$ cat config.mk
export PLATFORM = ihp-sg13g2
export DESIGN_NAME = encrypt_req_arbiter
export DESIGN_NICKNAME = d
export VERILOG_FILES = /design/src/rtl/encrypt_req_arbiter.sv
export SDC_FILE = /design/constraint.sdc
export NUM_CORES = 1
export LEC_CHECK = 0
export BUFFER_PORTS_ARGS = -buffer_cell sg13g2_buf_4
export CAP_MARGIN = 20
export CELL_PAD_IN_SITES_DETAIL_PLACEMENT = 1
export CELL_PAD_IN_SITES_GLOBAL_PLACEMENT = 1
export CORE_UTILIZATION = 30
export DETAILED_ROUTE_END_ITERATION = 7
export GPL_TIMING_DRIVEN = 0
export PLACE_DENSITY_LB_ADDON = 0.05
export REMOVE_ABC_BUFFERS = 1
export SYNTH_ARGS = -nofsm -noshare
export SYNTH_HDL_FRONTEND = slang
export SYNTH_SLANG_ARGS = --single-unit
export TNS_END_PERCENT = 50
$ cat constraint.sdc
create_clock -name clk -period 1.5 [get_ports clk]
set_input_delay 0.075 -clock clk [delete_from_list [all_inputs] [get_ports clk]]
set_output_delay 0.075 -clock clk [all_outputs]
set_load 0.05 [all_outputs]
$ cat src/rtl/encrypt_req_arbiter.sv
`default_nettype none
// ============================================================================
// Module   : encrypt_req_arbiter
// Purpose  : Round-robin frame arbiter, config register owner and output
//            tagger for the shared XOR/rotate encryption pipe.
// Revision : 1.0
// ============================================================================
module encrypt_req_arbiter #(
    parameter int PIPE_LAT = 1,
    parameter int TIMEOUT  = 16
) (
    input  logic        clk,
    input  logic        rst,
    input  logic        cfg_we,
    input  logic [1:0]  cfg_addr,
    input  logic [7:0]  cfg_wdata,
    input  logic [1:0]  req_valid,
    input  logic [15:0] req_data,
    input  logic [1:0]  req_last,
    output logic [1:0]  req_ready,
    output logic        pipe_en,
    output logic [7:0]  pipe_din,
    output logic [7:0]  pipe_k1,
    output logic [7:0]  pipe_k2,
    output logic [7:0]  pipe_k3,
    output logic [2:0]  pipe_rot_freq,
    output logic        pipe_mode,
    output logic        pipe_rst_n,
    input  logic [7:0]  enc_data,
    input  logic        enc_valid,
    output logic        out_valid,
    output logic [7:0]  out_data,
    output logic        out_id,
    output logic        out_last,
    output logic        abort,
    output logic        cfg_err
);

    typedef enum logic [1:0] {
        IDLE    = 2'd0,
        RESTART = 2'd1,
        STREAM  = 2'd2,
        DRAIN   = 2'd3
    } state_t;

    state_t              r_state;
    logic                r_gnt;
    logic                r_pri;
    logic                r_any_acc;
    logic [7:0]          r_idle_cnt;
    logic [1:0]          r_drain_cnt;
    logic [PIPE_LAT-1:0] r_tag_v;
    logic [PIPE_LAT-1:0] r_tag_id;
    logic [PIPE_LAT-1:0] r_tag_last;
    logic                r_abort;
    logic                r_cfg_err;
    logic                r_pipe_rst_n;
    logic [7:0]          r_k1;
    logic [7:0]          r_k2;
    logic [7:0]          r_k3;
    logic [2:0]          r_rot;
    logic                r_mode;

    logic w_stream;
    logic w_valid_g;
    logic w_last_g;
    logic w_accept;
    logic w_timeout;
    logic w_grant;
    logic w_winner;
    logic w_push;
    logic w_push_last;

    assign w_stream    = (r_state == STREAM);
    assign w_valid_g   = req_valid[r_gnt];
    assign w_last_g    = req_last[r_gnt];
    assign w_accept    = w_stream && w_valid_g;
    assign w_timeout   = w_stream && !w_valid_g && (r_idle_cnt == 8'(TIMEOUT - 1));
    assign w_grant     = (r_state == IDLE) && r_mode && (|req_valid);
    assign w_winner    = (&req_valid) ? r_pri : req_valid[1];
    // A timeout closes the frame with a last-only tag; an empty frame has nothing to close.
    assign w_push      = w_accept || (w_timeout && r_any_acc);
    assign w_push_last = w_accept ? w_last_g : 1'b1;

    assign req_ready     = w_stream ? (r_gnt ? 2'b10 : 2'b01) : 2'b00;
    assign pipe_en       = w_accept;
    assign pipe_din      = req_data[{r_gnt, 3'b000} +: 8];
    assign pipe_k1       = r_k1;
    assign pipe_k2       = r_k2;
    assign pipe_k3       = r_k3;
    assign pipe_rot_freq = r_rot;
    assign pipe_mode     = r_mode;
    assign pipe_rst_n    = r_pipe_rst_n;
    assign out_valid     = enc_valid;
    assign out_data      = enc_data;
    assign out_id        = r_tag_id[PIPE_LAT-1];
    assign out_last      = r_tag_v[PIPE_LAT-1] && r_tag_last[PIPE_LAT-1];
    assign abort         = r_abort;
    assign cfg_err       = r_cfg_err;

    always_ff @(posedge clk or posedge rst) begin
        if (rst) begin
            r_state      <= IDLE;
            r_gnt        <= 1'b0;
            r_pri        <= 1'b0;
            r_any_acc    <= 1'b0;
            r_idle_cnt   <= 8'd0;
            r_drain_cnt  <= 2'd0;
            r_tag_v      <= '0;
            r_tag_id     <= '0;
            r_tag_last   <= '0;
            r_abort      <= 1'b0;
            r_cfg_err    <= 1'b0;
            r_pipe_rst_n <= 1'b0;
            r_k1         <= 8'd0;
            r_k2         <= 8'd0;
            r_k3         <= 8'd0;
            r_rot        <= 3'd0;
            r_mode       <= 1'b0;
        end else begin
            r_abort   <= 1'b0;
            r_cfg_err <= cfg_we && (r_state != IDLE);

            r_tag_v[0]    <= w_push;
            r_tag_id[0]   <= r_gnt;
            r_tag_last[0] <= w_push_last;
            for (int i = 1; i < PIPE_LAT; i++) begin
                r_tag_v[i]    <= r_tag_v[i-1];
                r_tag_id[i]   <= r_tag_id[i-1];
                r_tag_last[i] <= r_tag_last[i-1];
            end

            case (r_state)
                IDLE: begin
                    r_pipe_rst_n <= 1'b1;
                    if (cfg_we) begin
                        case (cfg_addr)
                            2'd0:    r_k1 <= cfg_wdata;
                            2'd1:    r_k2 <= cfg_wdata;
                            2'd2:    r_k3 <= cfg_wdata;
                            default: begin
                                r_mode <= cfg_wdata[3];
                                r_rot  <= cfg_wdata[2:0];
                            end
                        endcase
                    end
                    if (w_grant) begin
                        r_gnt        <= w_winner;
                        r_pipe_rst_n <= 1'b0;
                        r_state      <= RESTART;
                    end
                end
                RESTART: begin
                    r_pipe_rst_n <= 1'b1;
                    r_idle_cnt   <= 8'd0;
                    r_any_acc    <= 1'b0;
                    r_state      <= STREAM;
                end
                STREAM: begin
                    if (w_accept) begin
                        r_idle_cnt <= 8'd0;
                        r_any_acc  <= 1'b1;
                        if (w_last_g) begin
                            r_pri       <= ~r_gnt;
                            r_drain_cnt <= 2'd0;
                            r_state     <= DRAIN;
                        end
                    end else if (w_timeout) begin
                        r_abort     <= 1'b1;
                        r_pri       <= ~r_gnt;
                        r_drain_cnt <= 2'd0;
                        r_state     <= DRAIN;
                    end else begin
                        r_idle_cnt <= r_idle_cnt + 8'd1;
                    end
                end
                default: begin
                    if (r_drain_cnt == 2'(PIPE_LAT - 1)) begin
                        r_state <= IDLE;
                    end else begin
                        r_drain_cnt <= r_drain_cnt + 2'd1;
                    end
                end
            endcase
        end
    end

endmodule
`default_nettype wire
# Word level (Yosys, flattened, before mapping)
# Cells that the tools add are included.
dict set report word_totals {
  elab_cells 100
  out_inout_bits 53
  register_bits 49
  inputBits 42
}
dict set report op_classes {
  reduce_logical 32
  eq_ne 12
  addsub 2
  n_lt_le_gt_ge 1
  muxes 32
  bitwise_logic 3
  shift 1
}
# cell count
set ops {}
lappend ops {{2-bit 2-to-1 mux} 11}
lappend ops {{8-bit 2-to-1 mux} 2}
lappend ops {{8-bit case mux with 2 select lines} 1}
lappend ops {{16-bit by 5-bit indexed part select with 8-bit output} 1}
lappend ops {{3-bit AND reduction} 5}
lappend ops {{1-bit 2-to-1 mux} 14}
lappend ops {{8-bit by 1-bit adder with 8-bit output (second input constant)} 1}
lappend ops {{8-bit by 4-bit == test with 1-bit output (second input constant)} 1}
lappend ops {{1-bit logical AND} 8}
lappend ops {{2-bit AND reduction} 4}
lappend ops {{4-bit AND reduction} 2}
lappend ops {{2-bit nonzero test} 4}
lappend ops {{2-bit logical NOT} 3}
lappend ops {{2-bit inequality test (second input constant)} 3}
lappend ops {{3-bit inequality test (second input constant)} 2}
lappend ops {{2-bit case mux with 3 select lines} 1}
lappend ops {{2-bit by 1-bit == test with 1-bit output (second input constant)} 2}
lappend ops {{2-bit == test (second input constant)} 2}
lappend ops {{1-bit case mux with 2 select lines} 2}
lappend ops {{2-bit case mux with 2 select lines} 1}
lappend ops {{4-bit nonzero test} 1}
lappend ops {{2-bit OR reduction} 2}
lappend ops {{3-bit by 1-bit inequality test with 1-bit output (second input constant)} 1}
lappend ops {{1-bit NOT} 3}
lappend ops {{6 further kinds} 6}

# Longest topological paths before layout
# Gate-level depths: netlist (run 1).
dict set report logic_depth {
  word_depth 8
  ltp_mapped 7
  depth_no_buf 5
}

# Worst setup path before layout (run 1)
# OpenSTA, ideal clock, no wires.
dict set report synth_path {
  kind {register -> register}
  from {register r_gnt}
  to {register r_drain_cnt[0]}
  required_ns 1.378
  n_path_buf 3
  synth_period_minus_slack_ns 1.171
  path_stages_with_launch 8
  t_arrival_ns 1.049
  setup_slack_ns 0.329
  setup_ns 0.122
  path_cell_list {dfrbpq_1 > buf_8 > mux2_1 > buf_4 > and2_1 > buf_4 > a221oi_1 > mux2_1}
}
dict set report synth_via {
  elab_cells_between_ends 13
  classes_between {eq/ne: 2; mux: 6; reduce/logical: 5}
}
# item line
set synth_rtl {}
lappend synth_rtl {{start, declared} 47} ;# logic r_gnt;
lappend synth_rtl {{start signal, assigned} 148} ;# r_gnt <= w_winner;
lappend synth_rtl {{1-bit 2-to-1 mux (not written as such) * (2 in series)} 75} ;# assign w_valid_g = req_valid[r_gnt];
lappend synth_rtl {{1-bit logical AND *} 77} ;# assign w_accept = w_stream && w_valid_g;
lappend synth_rtl {{net pipe_en} 21} ;# output logic pipe_en,
lappend synth_rtl {{3-bit by 1-bit inequality test with 1-bit output (no line), or another cell as far along} --}
lappend synth_rtl {{4-bit AND reduction (no line) or 2-bit case mux with 2 select lines (tied branches)} --}
lappend synth_rtl {{end signal, assigned} 181} ;# r_drain_cnt <= r_drain_cnt + 2'd1;
lappend synth_rtl {{end, declared} 51} ;# logic [1:0] r_drain_cnt;
# The timed path passes the listed nets; every way through them passes the cells marked *. The select of a mux whose other input is x is not followed.
# A chain may end at the register's enable or synchronous reset.

# Worst setup path after layout (run 1)
dict set report layout_path {
  from {register r_gnt}
  to {register r_drain_cnt[0]}
}
dict set report layout_via {
  elab_chain_cells 7
  elab_cells_between_ends 13
  classes_between {eq/ne: 2; mux: 6; reduce/logical: 5}
}
# item line
set layout_lines {}
lappend layout_lines {{1-bit 2-to-1 mux (not written as such) (2 in series)} 75}
lappend layout_lines {{1-bit logical NOT} 78} ;# assign w_timeout = w_stream && !w_valid_g && (r_idle_cnt == 8'(TIMEOUT - 1));
lappend layout_lines {{1-bit logical AND (2 in series)} 78}
lappend layout_lines {{3-bit by 1-bit inequality test with 1-bit output (no line)} --}
lappend layout_lines {{4-bit AND reduction (no line)} --}
# Several ways; a longest one is shown, not always the timed one. The select of a mux whose other input is x is not followed.

==> results.yml, run 1 <==
outcome:
  outcome: "finished clean"
drt:
  routed_wl_um: 9550
  vias_per_cell: 6.09
  drt_iter0_markers: 120
  drt_pass1_iterations: 4
  ant_nets: 0
  vias: 1810
  routedWlPerCell_um: 32.1
  drc: 0
sta:
  setup_viol_count_final: 0
  drv_fanout: 0
  max_freq_mhz: 729
  fin_crit_ns: 1.37
  final_max_slew_viol_count: 0
  setup_tns_ns: 0
  holdWs_ns: 0.0358
  timing.final.crit_share_pct: 91.4
  skew_ns: 0.00896
  hold_violations: 0
  rsz0062_at_grt: "no"
  max_slew_margin_pct: 84.1
  worst_pin_slew_ns: 0.398
  setup_ws_ns: 0.129
die:
  die_area_mm2: 0.0236
  die_h_um: 154
  core_area_mm2: 0.0138
  start_util_pct: 30.6
  fp-row-count: 31
  tap_cells: 0
  die_w_um: 154
  ioPinCount: 95
yosys:
  synth_common_cells: "dfrbpq_1, mux2_1, buf_1, inv_1, o21ai_1"
  synth_top_area_cell: "dfrbpq_1"
  synth_top_area_share_pct: 56.8
  netlist_area_mm2: 0.00423
  synth.most_common_cell: "dfrbpq_1"
  synth_seq_area_share_pct: 56.8
  ys.flop_type: "dfrbpq_1"
  yosys_warnings: 1
  synthTopCellsByArea: "dfrbpq_1, mux2_1, o21ai_1"
  synth_cell_types: 26
  postSynthAreaPerCell_um2: 20.5
  yosys_register_bits: 49
  syn_inst: 206
placed_design:
  place_congestion: 0.516
  portBuffers: 76
  hpwl_um: 7420
  dpl_cell_area_mm2: 0.00525
  pre_cts_ws_ns: -0.213
power:
  p_switching_mw: 1.93
  power_mw: 5.67
  p_per_area_mw_per_mm2: 1030
  clkPwrFrac_pct: 9.7
  vdd_drop_max_mv: 12.3
  power.leakage_nw: 537
  p_int_mw: 3.74
  p_comb_share_pct: 42.7
  seqPwrFrac_pct: 47.7
  p_sw_share_pct: 34.1
hold_path:
  hp-class: "input port to register"
cts:
  cts-buffers-inserted: 9
  clockRootBuffer: "buf_4"
  path_clk_slew_ns: 0.06
  clockBufferDepth: 2
  cts_tree: "built"
  cts_htree_levels: 3
  clock-sinks: 49
  clk_latency_ns: 0.24
setup_path:
  crit_fanout: 8
  critical_path_arrival_ns: 1.50
  required_ns: 1.63
  crit_path_start_kind: "register"
  endpoint_kind: "register"
  critPathKind: "register to register"
final_layout:
  design_area_mm2: 0.00552
  layout-drive-gt1-share_pct: 33.0
  area_delta_synth_final_pct: 30.6
  n_antenna_cell: 0
  fin_nets: 334
grt:
  grt_pass1_vias: 2092
  antenna_found_initial: 0
  overflow: 0
  grt_pass1_wl_um: 14900
  grt_use_total_pct: 5.72
  grt_max_degree: 9
run:
  maxCapViolations: 0
layer usage:
layer / global-route usage (%) / wire length [µm] / vias to the layer above
Metal5: 0 / 7 / -
Metal4: 0 / 70 / 2
Metal3: 9.92 / 4860 / 21
Metal2: 13.3 / 4610 / 844
Metal1: - / - / 943
cells in the final DEF (no fill, tap or decap), drive strengths merged:
| cell type | Yosys | final |
|---|---|---|
| a21o | 4 | 4 |
| a21oi | 8 | 8 |
| a221oi | 6 | 6 |
| a22oi | 3 | 3 |
| and2 | 7 | 7 |
| and3 | 2 | 2 |
| and4 | 2 | 2 |
| buf | 20 | 103 |
| dfrbpq | 49 | 49 |
| dlygate4sd3 | 0 | 1 |
| inv | 14 | 21 |
| mux2 | 39 | 39 |
| nand2 | 2 | 2 |
| nand2b | 4 | 4 |
| nand3 | 8 | 8 |
| nand4 | 8 | 8 |
| nor2 | 5 | 5 |
| nor2b | 5 | 5 |
| nor3 | 4 | 4 |
| o21ai | 12 | 12 |
| or2 | 1 | 1 |
| or4 | 3 | 3 |
worst max-delay path: stages, from the launching register on:
cell and delay [ns]:
dfrbpq_1 0.23, buf_4 0.15, mux2_1 0.20, buf_4 0.12
and2_1 0.13, a221oi_1 0.24, mux2_1 0.21
final cells by class:
| cell class | count | area (µm²) |
|---|---|---|
| multi-input combinational | 123 | 1570 |
| inverter | 14 | 81.6 |
| sequential | 49 | 2400 |
| timing repair buffer | 95 | 1300 |
| fill | 928 | 8310 |
| clock inverter | 7 | 38.1 |
| clock buffer | 9 | 131 |
cell families (layout without fill, tap and decap cells):
kind of cell	after synthesis	in the layout	synth area share (%)
AO/OA/AOI/OAI	33	33	8.32
AND/OR/NAND/NOR	51	51	11.9
multiplexers	39	39	16.7
buffers and inverters	34	125	6.27
flip-flops	49	49	56.8
flip-flops by register name, summed over array words and instances, names as in the netlist, 2 cells and up:
signal	cells
r_idle_cnt	8
pipe_rot_freq	3
r_state	2
pipe_k1	8
pipe_k3	8
pipe_k2	8
r_drain_cnt	2
final timing paths:
path                                             start                         end  slack (ns)  cells past startpoint
worst max-delay path                 r_gnt$_DFFE_PP0P_  r_drain_cnt[0]$_DFFE_PP0P_        0.13                      6
worst min-delay path                      req_valid[1]           r_gnt$_DFFE_PP0P_        0.04                      3
worst max register to register       r_gnt$_DFFE_PP0P_  r_drain_cnt[0]$_DFFE_PP0P_        0.13                      6
worst min register to register  pipe_rst_n$_DFFE_PP0P_      pipe_rst_n$_DFFE_PP0P_        0.31                      2
max in group asynchronous                          rst      pipe_k3[3]$_DFFE_PP0P_        0.65                      5
min in group asynchronous                          rst      pipe_k3[4]$_DFFE_PP0P_        0.27                      3
power by group through the flow:
| stage | Clock [mW] | Sequential, mW | Combinational, mW |
|---|---|---|---|
| 5_1_grt | 0.620 | 2.76 | 2.59 |
| 3_5_place_dp | 0 | 2.73 | 2.41 |
| 3_3_place_gp | 0 | 2.79 | 2.31 |
| 6_report | 0.548 | 2.70 | 2.42 |
| 4_1_cts | 0.568 | 2.71 | 2.45 |
| 2_1_floorplan | 0 | 3.36 | 0.834 |
repair_timing:
action | in CTS | in global routing
gates resized for setup | 9 | 3
endpoints found under the hold margin | 0 | 1
setup buffers | 2 | 2
pin swaps | 4 | 2
setup endpoints to repair | 26 | 13
hold buffers | 0 | 1
per-stage QoR:
| stage | util [%] | std cells |
|---|---|---|
| after floorplan | - | 186 |
| after global placement | 37.2 | 262 |
| after detailed placement | 37.9 | 276 |
| after CTS | 39.6 | 294 |
| after global routing | 39.9 | 297 |
| final | 39.9 | 297 |
Note: power is estimated with default switching activity, not from simulation.
==> run 2, diff against run 1 <==
- MAX_ROUTING_LAYER: not set -> Metal4
==> run 2 against run 1 <==
  * Non-clock buffer count stayed put
  * Die area stayed put
  * Register-to-register slack worse by 0.02 ns
  * Worst setup slack worse by 0.016 ns
  * Sequential share of layout area stayed put
  * First-iteration DRC count is 26% lower
  * Clock power hardly changed
  * Clock skew is 0.0015 ns lower
==> results.yml, run 2 (same netlist as run 1, synthesis figures left out) <==
setup_path:
  required_ns: 1.63
  crit_start: "r_gnt$_DFFE_PP0P_"
  endpoint_kind: "register"
  r2r_setup_slack_ns: 0.11
  r2r_start: "r_gnt$_DFFE_PP0P_"
  crit_fanout: 8
  critPathKind: "register to register"
  r2r-end: "r_drain_cnt[0]$_DFFE_PP0P_"
  critical_path_arrival_ns: 1.52
  crit_path_start_kind: "register"
  worstRegToRegCells: 6
  crit_path_end: "r_drain_cnt[0]$_DFFE_PP0P_"
final_layout:
  area_delta_synth_final_pct: 30.6
  fin_nets: 334
  final_util_pct: 39.9
  layout-drive-gt1-share_pct: 33.0
  n_antenna_cell: 0
  final_common_cell: "buf_4"
  design_area_mm2: 0.00552
  final_cell_mix: "buf_4, dfrbpq_1, mux2_1"
power:
  power.leakage_nw: 537
  p_per_area_mw_per_mm2: 1030
  vdd_drop_max_mv: 12.3
cts:
  clk_latency_ns: 0.24
  cts-buffers-inserted: 9
  clockBufferDepth: 2
  clockRootBuffer: "buf_4"
  clock-sinks: 49
  path_clk_slew_ns: 0.05
  cts_tree: "built"
  cts_htree_levels: 3
drt:
  routedWlPerCell_um: 32.0
  drt_pass1_iterations: 4
  routed_wl_um: 9510
  ant_nets: 0
  vias: 1799
  vias_per_cell: 6.06
  drt_iter0_markers: 89
  drc: 0
die:
  die_h_um: 154
  die_area_mm2: 0.0236
  start_util_pct: 30.6
  ioPinCount: 95
  fp-row-count: 31
  tap_cells: 0
  die_w_um: 154
  core_area_mm2: 0.0138
sta:
  drv_fanout: 0
  worst_pin_slew_ns: 0.378
  max_freq_mhz: 721
  fin_crit_ns: 1.39
  timing.final.crit_share_pct: 92.5
  rsz0062_at_grt: "no"
  holdWs_ns: 0.0355
  final_max_slew_viol_count: 0
  setup_viol_count_final: 0
  hold_violations: 0
  skew_ns: 0.00744
  max_slew_margin_pct: 84.9
  setup_tns_ns: 0
placed_design:
  hpwl_um: 7420
  dpl_cell_area_mm2: 0.00525
  portBuffers: 76
  place_congestion: 0.640
grt:
  overflow: 0
  grt_pass1_wl_um: 14900
  grt_pass1_vias: 2107
  antenna_found_initial: 0
  grt_max_degree: 9
  grt_use_total_pct: 7.94
hold_path:
  hp-class: "input port to register"
run:
  maxCapViolations: 0
outcome:
  outcome: "finished clean"
[run 2: how the worst min path moves through the flow]
stage / start / to / slack, ns / cells past startpoint
global placement: enc_data[0] / out_data[0] / 0.15 / 0
detailed placement: enc_data[0] / out_data[0] / 0.15 / 0
floorplan: enc_data[0] / out_data[0] / 0.15 / 0
finish: req_valid[1] / r_gnt$_DFFE_PP0P_ / 0.04 / 3
CTS: cfg_we / cfg_err$_DFF_PP0_ / 0.0008 / 2
global route: cfg_wdata[1] / pipe_k2[1]$_DFFE_PP0P_ / 0.009 / 2
[run 2: per-stage QoR]
step                      total power [mW]  setup slack (ns)  std cells
after floorplan                       4.19            0.0922        186
after global placement                5.11            -0.332        262
after detailed placement              5.14            -0.213        276
after CTS                             5.73           0.00993        294
after global routing                  5.96           0.00321        297
final                                 5.67             0.113        297
[run 2: metal layers]
| layer | track usage [%] | vias up | routed length, µm |
|---|---|---|---|
| Metal1 | - | 944 | - |
| Metal2 | 13.2 | 849 | 4650 |
| Metal3 | 9.96 | 6 | 4850 |
| Metal4 | 0 | 0 | 12 |
| Metal5 | - | - | 0 |
[run 2: power breakdown]
| group | internal (mW) | total, mW | switching (mW) |
|---|---|---|---|
| registers | 2.48 | 2.70 | 0.223 |
| logic | 1.02 | 2.42 | 1.40 |
| clock network | 0.236 | 0.546 | 0.310 |
[run 2: area by class of cell]
class | instances | area, µm²
clock inverters | 7 | 38.1
multi-input cells | 123 | 1570
clock buffers | 9 | 131
flip-flops and latches | 49 | 2400
inverters | 14 | 81.6
fillers | 928 | 8310
repair buffers | 95 | 1300
[run 2: timing repair]
| action | 4_1_cts | 5_1_grt |
|---|---|---|
| setup buffers | 2 | 2 |
| endpoints found under the setup margin | 26 | 13 |
| pin swaps | 4 | 2 |
| hold buffers | 0 | 1 |
| gates resized for setup | 9 | 3 |
| endpoints found under the hold margin | 0 | 1 |
[run 2: worst max-delay path: stages, from the launching register on]
cell      delay, ns
dfrbpq_1       0.23
buf_4          0.15
mux2_1         0.20
buf_4          0.12
and2_1         0.13
a221oi_1       0.24
mux2_1         0.21
==> run 3, diff against run 2 <==
- ABC_AREA: not set -> 1
==> run 3 against run 2 <==
  * First-iteration DRC count fell by 57%
  * Power fell by 3.6%
  * Cell area fell by 2.2%
  * Sequential power barely moved
  * Synthesized cell count rose by 20%
  * Via count rose by 3.9%
  * Synthesized area fell by 2.9%
  * Clock power fell by 4.2%
  * Fmax rose by 6.7%
  * Register-to-register slack improved by 0.09 ns
  * Sequential share of layout area rose by 0.93 points
  * Largest power group unchanged
  * Highest routed layer unchanged
==> results.yml, run 3 <==
setup_path:
  r2r_start: "r_idle_cnt[0]$_DFFE_PP0P_"
  crit_path_max_incr_delay_ns: 0.24
  critPathKind: "register to register"
  r2r_setup_slack_ns: 0.20
  required_ns: 1.60
  crit_chain: "nand3_1 -> nor2b_2 -> nand3_1 -> inv_2 -> nand2_2 -> nand2_2 -> buf_1 -> nand2_1 -> o21ai_1"
  slowest_stage: "dfrbpq_1"
  critical_path_arrival_ns: 1.40
  crit_path_start_kind: "register"
  cp_top_family: "simple AND/OR/NAND/NOR gates"
  crit_fanout: 8
  crit_buf_inv: 2
  r2r-end: "r_idle_cnt[1]$_DFFE_PP0P_"
  endpoint_kind: "register"
  worstRegToRegCells: 9
power:
  p_per_area_mw_per_mm2: 1010
  p_comb_share_pct: 40.8
  p_int_mw: 3.56
  seqPwrFrac_pct: 49.6
  p_switching_mw: 1.90
  power.leakage_nw: 494
  power_mw: 5.46
  vdd_drop_max_mv: 10.4
  clkPwrFrac_pct: 9.6
  p_sw_share_pct: 34.8
yosys:
  yosys_warnings: 1
  synthTopCellsByArea: "dfrbpq_1, nand2_1, o21ai_1"
  synth_top_area_share_pct: 58.5
  yosys_register_bits: 49
  syn_inst: 247
  synth_common_cells: "nand2_1, dfrbpq_1, o21ai_1, inv_1"
  synth_top_area_cell: "dfrbpq_1"
  ys.flop_type: "dfrbpq_1"
  netlist_area_mm2: 0.00410
  synth.most_common_cell: "nand2_1"
  synth_cell_types: 22
  synth_seq_area_share_pct: 58.5
  postSynthAreaPerCell_um2: 16.6
final_layout:
  final_common_cell: "buf_4"
  n_antenna_cell: 0
  fin_nets: 379
  layout-drive-gt1-share_pct: 28.1
  stdcell_count: 342
  final_cell_mix: "buf_4, nand2_1, dfrbpq_1"
  design_area_mm2: 0.00540
  n_fill_cell: 921
  area_delta_synth_final_pct: 31.7
cts:
  path_clk_slew_ns: 0.05
  clockRootBuffer: "buf_4"
  clock-sinks: 49
  clk_latency_ns: 0.23
  clockBufferDepth: 2
  cts_htree_levels: 3
  cts-buffers-inserted: 9
  cts_tree: "built"
die:
  die_w_um: 152
  tap_cells: 0
  core_area_mm2: 0.0132
  die_area_mm2: 0.0231
  ioPinCount: 95
  fp-row-count: 30
  start_util_pct: 31.0
  die_h_um: 152
sta:
  max_freq_mhz: 769
  holdWs_ns: 0.0307
  max_slew_margin_pct: 87.5
  timing.final.crit_share_pct: 86.7
  hold_violations: 0
  worst_pin_slew_ns: 0.314
  setup_viol_count_final: 0
  final_max_slew_viol_count: 0
  setup_tns_ns: 0
  fin_crit_ns: 1.30
  drv_fanout: 0
  skew_ns: 0.00711
grt:
  grt_pass1_wl_um: 14100
  overflow: 0
  grt_use_total_pct: 7.60
  antenna_found_initial: 0
  grt_pass1_vias: 2092
  grt_max_degree: 9
drt:
  drc: 0
  drt_iter0_markers: 38
  vias: 1870
  routedWlPerCell_um: 25.8
  vias_per_cell: 5.47
  wl_metal4_um: 18
  metal2_length_um: 5000
  drt_pass1_iterations: 4
  ant_nets: 0
  routed_wl_um: 8820
  route.metal3.wl_um: 3810
hold_path:
  min_to: "r_gnt$_DFFE_PP0P_"
  hp-class: "input port to register"
  hp-start: "req_valid[1]"
  hold_depth: 3
placed_design:
  place_congestion: 0.625
  dpl_cell_area_mm2: 0.00520
  portBuffers: 76
  place_inst: 323
  hpwl_um: 6980
outcome:
  outcome: "finished clean"
run:
  maxCapViolations: 0
==> run 3: changes by cell type in the layout (fill, tap and decap cells not counted), moves of 7 or more <==
cell and delta:
and2_1 -7, buf_1 +10, buf_4 -7, inv_1 +11, mux2_1 -31, nand2_1 +51
nor2_1 +7, o21ai_1 +27
==> run 3: worst max-delay path by stage <==
stage	startpoint	slack, ns	depth (start not counted)	end
finish	r_idle_cnt[0]$_DFFE_PP0P_	0.20	9	r_idle_cnt[1]$_DFFE_PP0P_
global route	r_gnt$_DFFE_PP0P_	-0.003	10	r_idle_cnt[2]$_DFFE_PP0P_
CTS	r_gnt$_DFFE_PP0P_	0.03	10	r_idle_cnt[1]$_DFFE_PP0P_
detailed placement	r_gnt$_DFFE_PP0P_	0.06	10	r_idle_cnt[1]$_DFFE_PP0P_
global placement	rst	-0.09	2	pipe_k2[0]$_DFFE_PP0P_
floorplan	r_gnt$_DFFE_PP0P_	0.27	8	r_idle_cnt[0]$_DFFE_PP0P_
==> run 3: layout make-up <==
type,instances,area [µm²],area share [%]
Sequential cell,49,2400,44.4
Multi-Input combinational cell,155,1430,26.5
Timing Repair Buffer,96,1260,23.3
Inverter,26,145,2.69
Clock buffer,9,131,2.42
Clock inverter,7,38.1,0.705
==> run 3: power groups by stage <==
stage	combinational [mW]	sequential (mW)	clock [mW]
2_1_floorplan	0.726	3.37	0
3_3_place_gp	2.17	2.76	0
3_5_place_dp	2.25	2.73	0
4_1_cts	2.26	2.71	0.548
5_1_grt	2.42	2.76	0.599
6_report	2.23	2.71	0.523
==> run 3: tightest hold or removal path, cell delays in order <==
cell and delay (ns):
buf_4 0.06, o21ai_1 0.04, o21ai_1 0.05
==> run 3: what timing repair did <==
action                                  CTS  global route
setup buffers                             0             2
resized for setup                         0             1
endpoints found under the setup margin    0             8
hold buffers                              1             0
hold endpoints to repair                  1             0
==> run 3: routing by layer <==
metal	up-vias	part of all wire, %	track usage, %
Metal2	838	57	14.2
Metal1	1025	-	-
Metal4	0	0.20	0
Metal3	7	43	8.38
Metal5	-	0	-
==> run 3: kinds of logic after synthesis <==
logic type / count (synthesis) / share of synthesized area (%)
DFF: 49 / 58.5
and+or+nand+nor: 98 / 19.6
muxes: 8 / 3.54
xor gates and xnor gates: 5 / 1.77
buffers and inverters: 43 / 6.81
AOI/OAI and AO/OA: 44 / 9.77
==> run 3: metrics by stage <==
step	util (%)	setup WS, ns
after floorplan	-	0.266
after global placement	38.4	-0.0912
after detailed placement	39.3	0.0571
after CTS	40.7	0.0350
after global routing	40.9	-0.00316
final	40.9	0.199
